File: src/rtl/cpu_defs.sv
// rtl/cpu_defs.sv - shared opcodes, FSM encoding and byte-enable constants
// Purpose: common definitions for the M-stage data-memory bus controller.
// Ports: none (package).
package cpu_defs;

  // Load opcodes (instr[31:26])
  localparam logic [5:0] OP_LW  = 6'b100011;
  localparam logic [5:0] OP_LH  = 6'b100001;
  localparam logic [5:0] OP_LHU = 6'b100101;
  localparam logic [5:0] OP_LB  = 6'b100000;
  localparam logic [5:0] OP_LBU = 6'b100100;
  // Store opcodes
  localparam logic [5:0] OP_SW  = 6'b101011;
  localparam logic [5:0] OP_SH  = 6'b101001;
  localparam logic [5:0] OP_SB  = 6'b101000;

  // Byte-enable patterns
  localparam logic [3:0] BE_WORD    = 4'b1111;
  localparam logic [3:0] BE_LO_HALF = 4'b0011;
  localparam logic [3:0] BE_HI_HALF = 4'b1100;
  localparam logic [3:0] BE_BYTE0   = 4'b0001;

  typedef enum logic [1:0] {
    ST_IDLE = 2'd0,
    ST_WAIT = 2'd1,
    ST_HOLD = 2'd2
  } bus_state_t;

  // How the returned word is narrowed/extended
  typedef enum logic [2:0] {
    LK_W  = 3'd0,
    LK_H  = 3'd1,
    LK_HU = 3'd2,
    LK_B  = 3'd3,
    LK_BU = 3'd4
  } ld_kind_t;

endpackage

File: src/rtl/mem_data_ext.sv
// rtl/mem_data_ext.sv - load data lane select and sign/zero extension
// Purpose: turn the raw bus read word into the architectural load result.
// Ports:
//   rdata   in  32  raw read word from the bus
//   addr_lo in  2   byte offset of the access
//   kind    in  3   load kind (ld_kind_t encoding)
//   data    out 32  extended load result
module mem_data_ext
  import cpu_defs::*;
(
  input  logic [31:0] rdata,
  input  logic [1:0]  addr_lo,
  input  logic [2:0]  kind,
  output logic [31:0] data
);

  logic [7:0]  byte_sel;
  logic [15:0] half_sel;

  always_comb begin
    byte_sel = 8'(rdata >> {addr_lo, 3'b000});
    half_sel = addr_lo[1] ? rdata[31:16] : rdata[15:0];
    case (kind)
      LK_B:    data = {{24{byte_sel[7]}}, byte_sel};
      LK_BU:   data = {24'h0, byte_sel};
      LK_H:    data = {{16{half_sel[15]}}, half_sel};
      LK_HU:   data = {16'h0, half_sel};
      default: data = rdata;
    endcase
  end

endmodule

File: src/rtl/mem_stage_bus_ctrl.sv
// rtl/mem_stage_bus_ctrl.sv - M-stage data-memory bus controller with stall
// Purpose: decode the M-stage load/store, run a req/ready access on the DM bus,
// stall the pipeline until it completes, and return the extended load data.
// Ports:
//   clk, reset (async, active-low)
//   M_instr/M_ALUres/M_RD2  in  M-stage instruction, byte address, store data
//   pipe_adv                in  M stage advances at this edge
//   bus_req/bus_we/bus_addr/bus_byteen/bus_wdata  out  registered bus request
//   bus_ready/bus_rdata     in  responder completion and read word
//   mem_stall               out freeze the upstream pipeline
//   M_memdata/bus_err       out load result / timeout abort, valid in HOLD
//   exc_adel/exc_ades       out misaligned load/store (combinational)
module mem_stage_bus_ctrl
  import cpu_defs::*;
#(
  parameter int TIMEOUT = 255,
  parameter int CNT_W   = 8
) (
  input  logic        clk,
  input  logic        reset,
  input  logic [31:0] M_instr,
  input  logic [31:0] M_ALUres,
  input  logic [31:0] M_RD2,
  input  logic        pipe_adv,
  output logic        bus_req,
  output logic        bus_we,
  output logic [31:0] bus_addr,
  output logic [3:0]  bus_byteen,
  output logic [31:0] bus_wdata,
  input  logic        bus_ready,
  input  logic [31:0] bus_rdata,
  output logic        mem_stall,
  output logic [31:0] M_memdata,
  output logic        bus_err,
  output logic        exc_adel,
  output logic        exc_ades
);

  localparam logic [CNT_W-1:0] TO_LAST = CNT_W'((TIMEOUT > 0) ? TIMEOUT - 1 : 0);

  bus_state_t       state;
  logic [CNT_W-1:0] cnt;
  ld_kind_t         ld_kind, ld_kind_q;
  logic [1:0]       addr_lo_q;
  logic             is_load, is_store, is_word, is_half, misalign, mem_go;
  logic [3:0]       st_be;
  logic [31:0]      st_wdata, ext_data;
  logic [5:0]       opcode;
  logic             unused_instr;

  assign opcode       = M_instr[31:26];
  assign unused_instr = ^M_instr[25:0];

  always_comb begin
    is_load  = 1'b0;
    is_store = 1'b0;
    is_word  = 1'b0;
    is_half  = 1'b0;
    ld_kind  = LK_W;
    case (opcode)
      OP_LW:   begin is_load = 1'b1;  is_word = 1'b1; ld_kind = LK_W;  end
      OP_LH:   begin is_load = 1'b1;  is_half = 1'b1; ld_kind = LK_H;  end
      OP_LHU:  begin is_load = 1'b1;  is_half = 1'b1; ld_kind = LK_HU; end
      OP_LB:   begin is_load = 1'b1;  ld_kind = LK_B;  end
      OP_LBU:  begin is_load = 1'b1;  ld_kind = LK_BU; end
      OP_SW:   begin is_store = 1'b1; is_word = 1'b1; end
      OP_SH:   begin is_store = 1'b1; is_half = 1'b1; end
      OP_SB:   begin is_store = 1'b1; end
      default: ;
    endcase
  end

  assign misalign = (is_word & (|M_ALUres[1:0])) | (is_half & M_ALUres[0]);
  assign exc_adel = is_load & misalign;
  assign exc_ades = is_store & misalign;
  assign mem_go   = (is_load | is_store) & ~misalign;

  // Sub-word stores replicate the data across all lanes; byteen picks the lane.
  always_comb begin
    st_be    = BE_WORD;
    st_wdata = M_RD2;
    case (opcode)
      OP_SH: begin
        st_be    = M_ALUres[1] ? BE_HI_HALF : BE_LO_HALF;
        st_wdata = {2{M_RD2[15:0]}};
      end
      OP_SB: begin
        st_be    = BE_BYTE0 << M_ALUres[1:0];
        st_wdata = {4{M_RD2[7:0]}};
      end
      default: ;
    endcase
  end

  // Stall in IDLE comes straight from decode so the access costs no extra cycle.
  assign mem_stall = ((state == ST_IDLE) & mem_go) | (state == ST_WAIT);

  mem_data_ext u_ext (
    .rdata   (bus_rdata),
    .addr_lo (addr_lo_q),
    .kind    (ld_kind_q),
    .data    (ext_data)
  );

  always_ff @(posedge clk or negedge reset) begin
    if (!reset) begin
      state      <= ST_IDLE;
      cnt        <= '0;
      bus_req    <= 1'b0;
      bus_we     <= 1'b0;
      bus_addr   <= '0;
      bus_byteen <= '0;
      bus_wdata  <= '0;
      M_memdata  <= '0;
      bus_err    <= 1'b0;
      ld_kind_q  <= LK_W;
      addr_lo_q  <= '0;
    end else begin
      case (state)
        ST_IDLE: begin
          if (mem_go) begin
            bus_req    <= 1'b1;
            bus_we     <= is_store;
            bus_addr   <= {M_ALUres[31:2], 2'b00};
            bus_byteen <= st_be;
            bus_wdata  <= st_wdata;
            ld_kind_q  <= ld_kind;
            addr_lo_q  <= M_ALUres[1:0];
            cnt        <= '0;
            state      <= ST_WAIT;
          end
        end
        ST_WAIT: begin
          if (bus_ready) begin
            M_memdata <= ext_data;
            bus_err   <= 1'b0;
            bus_req   <= 1'b0;
            state     <= ST_HOLD;
          end else if ((TIMEOUT != 0) && (cnt == TO_LAST)) begin
            M_memdata <= '0;
            bus_err   <= 1'b1;
            bus_req   <= 1'b0;
            state     <= ST_HOLD;
          end else begin
            cnt <= cnt + 1'b1;
          end
        end
        ST_HOLD: begin
          // Without pipe_adv the same instruction is still in M; do not re-issue.
          if (pipe_adv) state <= ST_IDLE;
        end
        default: state <= ST_IDLE;
      endcase
    end
  end

endmodule

File: config.mk
export PLATFORM = ihp-sg13g2
export DESIGN_NAME = mem_stage_bus_ctrl
export DESIGN_NICKNAME = d
export VERILOG_FILES = /design/src/rtl/cpu_defs.sv /design/src/rtl/mem_data_ext.sv /design/src/rtl/mem_stage_bus_ctrl.sv
export SDC_FILE = /design/constraint.sdc
export NUM_CORES = 1
export LEC_CHECK = 0
export BUFFER_PORTS_ARGS = -buffer_cell sg13g2_buf_2
export CAP_MARGIN = 20
export CORE_UTILIZATION = 45
export DETAILED_ROUTE_END_ITERATION = 10
export HOLD_SLACK_MARGIN = 0.08
export PLACE_DENSITY = 0.85
export SYNTH_ARGS = -nofsm -noshare
export SYNTH_HDL_FRONTEND = slang
export SYNTH_SLANG_ARGS = --single-unit
File: constraint.sdc
create_clock -name clk -period 1.51 [get_ports clk]
set_clock_uncertainty 0.15 [all_clocks]
set_input_delay 0.302 -clock clk [delete_from_list [all_inputs] [get_ports clk]]
set_output_delay 0.302 -clock clk [all_outputs]
set_load 0.05 [all_outputs]
==> load_flow_metrics.sql <==
INSERT INTO impl_metrics (metric_group, metric, value, unit) VALUES
('power', 'p_sw_frac', '0.307', ''),
('logic_synthesis', 'synth_ff_type', 'dfrbpq_1', ''),
('sta', 'final-setup-viol-count', '1', ''),
('logic_synthesis', 'average_instance_area_after_synthesis', '19.2', 'um^2'),
('worst_hold_path', 'min_path_type', 'in -> reg', ''),
('placement', 'i_o_buffers', '209', ''),
('outcome', 'violations', 'fanout limit, setup timing', ''),
('setup_path', 'ff2ff_path_depth', '9', ''),
('clock_network', 'worst_skew_pair.late_latency', '0.37', 'ns'),
('setup_path', 'cp_data_arrival_time', '1.09', 'ns'),
('routing', 'number_of_drc_violations_after_detailed_routing_iteration_0', '580', ''),
('sta', 'final.hold.worst_slack', '0.105', 'ns'),
('global_route', 'grt_start_max_net_pins', '17', ''),
('setup_path', 'path_max_fanout', '5', ''),
('clock_network', 'cell_at_the_root_of_the_clock_tree', 'buf_8', ''),
('logic_synthesis', 'syn_inst', '564', ''),
('floorplanning', 'tapcells_inserted', '0', ''),
('placement', 'gpl.final_weighted_congestion', '0.622', ''),
('sta', 'worst-slew-pin-transition', '0.380', 'ns'),
('setup_path', 'end_kind', 'output port', ''),
('final_layout', 'diodes', '0', ''),
('power', 'seq_power_share', '0.416', ''),
('power', 'power.combinational.fraction', '0.279', ''),
('floorplanning', 'floorplan.io_pins', '238', ''),
('sta', 'setup-tns-final', '-0.0306', 'ns'),
('floorplanning', 'rows', '40', ''),
('global_route', 'total_overflow_reported_by_the_global_router', '0', ''),
('routing', 'drt-vias-per-instance', '6.42', ''),
('final_layout', 'final_nets', '1094', ''),
('power', 'power_leakage', '630', 'nW'),
('routing', 'route.vias.total', '6242', ''),
('final_layout', 'fillerInstances', '965', ''),
('power', 'power-per-cell-area', '914', 'mW/mm^2'),
('floorplanning', 'core_area', '0.0234', 'mm^2'),
('final_layout', 'area_growth_from_synthesis_to_layout', '48.5', '%'),
('routing', 'detail-route-antenna-nets', '0', ''),
('sta', 'period_minus_slack', '1.54', 'ns'),
('setup_path', 'critical_path_s_slowest_cell', 'nor3_2', ''),
('global_route', 'grt_antenna_before_repair', '0', ''),
('setup_path', 'worst_path_largest_cell_delay', '0.17', 'ns'),
('setup_path', 'startpoint_type', 'input port', ''),
('logic_synthesis', 'number_of_warnings_printed_during_yosys_synthesis', '1', ''),
('power', 'power.net_switching', '0.00450', 'W'),
('clock_network', 'clk_transition_reported_paths', '0.02', 'ns'),
('setup_path', 'worst-endpoint-required', '1.06', 'ns'),
('routing', 'routed_wirelength', '34000', 'um'),
('logic_synthesis', 'postSynthRegisterBits', '116', ''),
('clock_network', 'cts_num_sinks', '116', ''),
('clock_network', 'clk_path_buf_depth', '3', ''),
('outcome', 'status', 'finished, violations left', ''),
('global_route', 'grt_pass1_vias', '6147', ''),
('clock_network', 'tritoncts.num_buffers', '49', ''),
('power', 'vdd_ir_drop_max', '0.0317', 'V'),
('power', 'clock_power_share', '0.305', ''),
('job', 'drv.max_cap_violation_count', '0', ''),
('final_layout', 'postLayoutCoreUtil', '0.686', ''),
('routing', 'drt-pass1-iter-count', '5', ''),
('global_route', 'global_route_total_usage_across_every_layer', '0.123', ''),
('routing', 'detail_route.drc_violations', '0', ''),
('floorplanning', 'floorplan.initialDensity', '0.462', ''),
('sta', 'achievable-frequency', '0.649', 'GHz'),
('sta', 'final_min_period_over_clock_period', '1.02', ''),
('floorplanning', 'die_width', '190', 'um'),
('placement', 'dp.final_hpwl', '20600', 'um'),
('sta', 'max_fanout_violation_count', '1', ''),
('setup_path', 'crit_type', 'in -> out', ''),
('global_route', 'grt_first_pass_wirelength', '48900', 'um'),
('logic_synthesis', 'synth-seq-area-share', '0.526', ''),
('sta', 'post-route-worst-setup-slack', '-0.0306', 'ns'),
('setup_path', 'sequence_of_cells_on_the_critical_path', 'buf_2, a21o_1, nand3_1, buf_4, nor3_2, buf_8', ''),
('floorplanning', 'die_area', '0.0361', 'mm^2'),
('power', 'internal-power', '0.0102', 'W'),
('floorplanning', 'die_h', '190', 'um'),
('routing', 'post_detailed_route_wirelength_per_cell', '35.0', 'um'),
('sta', 'final_max_slew_viol_count', '0', ''),
('sta', 'final_hold_viol_count', '0', ''),
('final_layout', 'fraction_of_final_layout_cells_with_drive_strength_greater_than_1', '0.306', ''),
('logic_synthesis', 'number_of_distinct_library_cells_after_synthesis', '33', ''),
('clock_network', 'total_number_of_h_tree_levels', '5', ''),
('logic_synthesis', 'netlist_area', '0.0108', 'mm^2'),
('sta', 'timing.slew.headroom', '0.848', ''),
('clock_network', 'cts_tree', 'done', ''),
('worst_hold_path', 'whs_path_depth', '4', '');
cell usage in the layout, fill, tap and decap left out, drive strengths merged, types with 7 or more instances in the layout:
cell	count
or3	7
dfrbpq	116
nand4	12
nand2	50
o21ai	49
dlygate4sd3	91
nor3	8
nand2b	10
inv	26
mux2	88
a22oi	32
nand3	16
buf	354
a21oi	33
nor2b	21
nor2	21
kinds of logic (layout without fill, tap and decap cells):
family,Yosys count,after routing,synth area share
XOR/XNOR,2,2,0.00269
AO/OA/AOI/OAI,121,121,0.110
multiplexers,89,89,0.151
other,1,2,0.000672
AND/OR/NAND/NOR,171,171,0.144
buffers and inverters,64,471,0.0650
flip-flops,116,116,0.526
cell type report:
| class | instances | area [um^2] | share of cell area |
|---|---|---|---|
| clock buffer | 49 | 1500 | 0.0938 |
| clock inverter | 12 | 65.3 | 0.00407 |
| inverter | 14 | 76.2 | 0.00475 |
| multi-input combinational | 383 | 4430 | 0.276 |
| sequential | 116 | 5680 | 0.354 |
| tie | 2 | 14.5 | 0.000905 |
| timing repair buffer | 396 | 4260 | 0.266 |
synth_stat cells, types with 14 or more instances:
library cell  number  area [um^2]
buf_4             17          247
a22oi_1           32          347
inv_1             14         76.2
o21ai_1           49          445
nor2_1            20          145
nand2_1           50          363
mux2_1            88         1600
nand3_1           16          145
nor2b_1           21          191
buf_1             16          116
a21oi_1           33          299
dfrbpq_1         116         5680
registers in the layout, summed over array words and instances (netlist names):
register	cells
bus_addr	30
addr_lo_q	2
bus_wdata	32
bus_err	1
bus_req	1
bus_byteen	4
cnt	8
ld_kind_q	3
bus_we	1
state	2
M_memdata	32
per-layer routing:
layer   up-vias  global-route usage  wire, um
Metal1     2904                   -         -
Metal2     2955               0.318     17100
Metal3      380               0.175     13800
Metal4        3              0.0159      3050
Metal5        -                   0        24
metrics by stage:
stage               instance area, um^2  power [W]  cells  setup WS (ns)
finish                            16000     0.0147    972        -0.0306
global route                      16000     0.0151    972        -0.0419
CTS                               16000     0.0144    970        0.00497
detailed placement                12900    0.00987    817        -0.0500
global placement                  12900    0.00978    816       0.000110
floorplan                         10800    0.00856    565        0.00407
power groups by stage:
stage,clock (W),combinational (W),sequential (W)
2_1_floorplan,0,0.000951,0.00761
3_3_place_gp,0,0.00376,0.00602
3_5_place_dp,0,0.00383,0.00604
4_1_cts,0.00442,0.00398,0.00603
5_1_grt,0.00465,0.00428,0.00617
6_report,0.00447,0.00409,0.00609
worst paths after layout:
check	end	start	slack (ns)
max	exc_adel	M_instr[27]	-0.03
min	bus_wdata[26]	M_RD2[26]	0.11
max reg2reg	M_memdata[6]	cnt[2]	0.08
min reg2reg	M_memdata[7]	M_memdata[7]	0.13
max in group asynchronous	bus_addr[3]	reset	0.63
min in group asynchronous	M_memdata[31]	reset	0.18
what timing repair did:
action / in CTS / in global routing
hold buffers: 91 / 0
cloned: 0 / 0
gates resized for setup: 0 / 13
pin swaps: 1 / 3
setup buffers: 1 / 3
endpoints found under the hold margin: 92 / 0
setup endpoints to repair: 8 / 30
worst max-delay path, delay by kind of cell:
| kind | cells | cell delay, ns |
|---|---|---|
| simple gates | 2 | 0.29 |
| buf+inv | 3 | 0.37 |
| compound gates | 1 | 0.12 |
No activity file was read; power rests on OpenSTA's default activity.
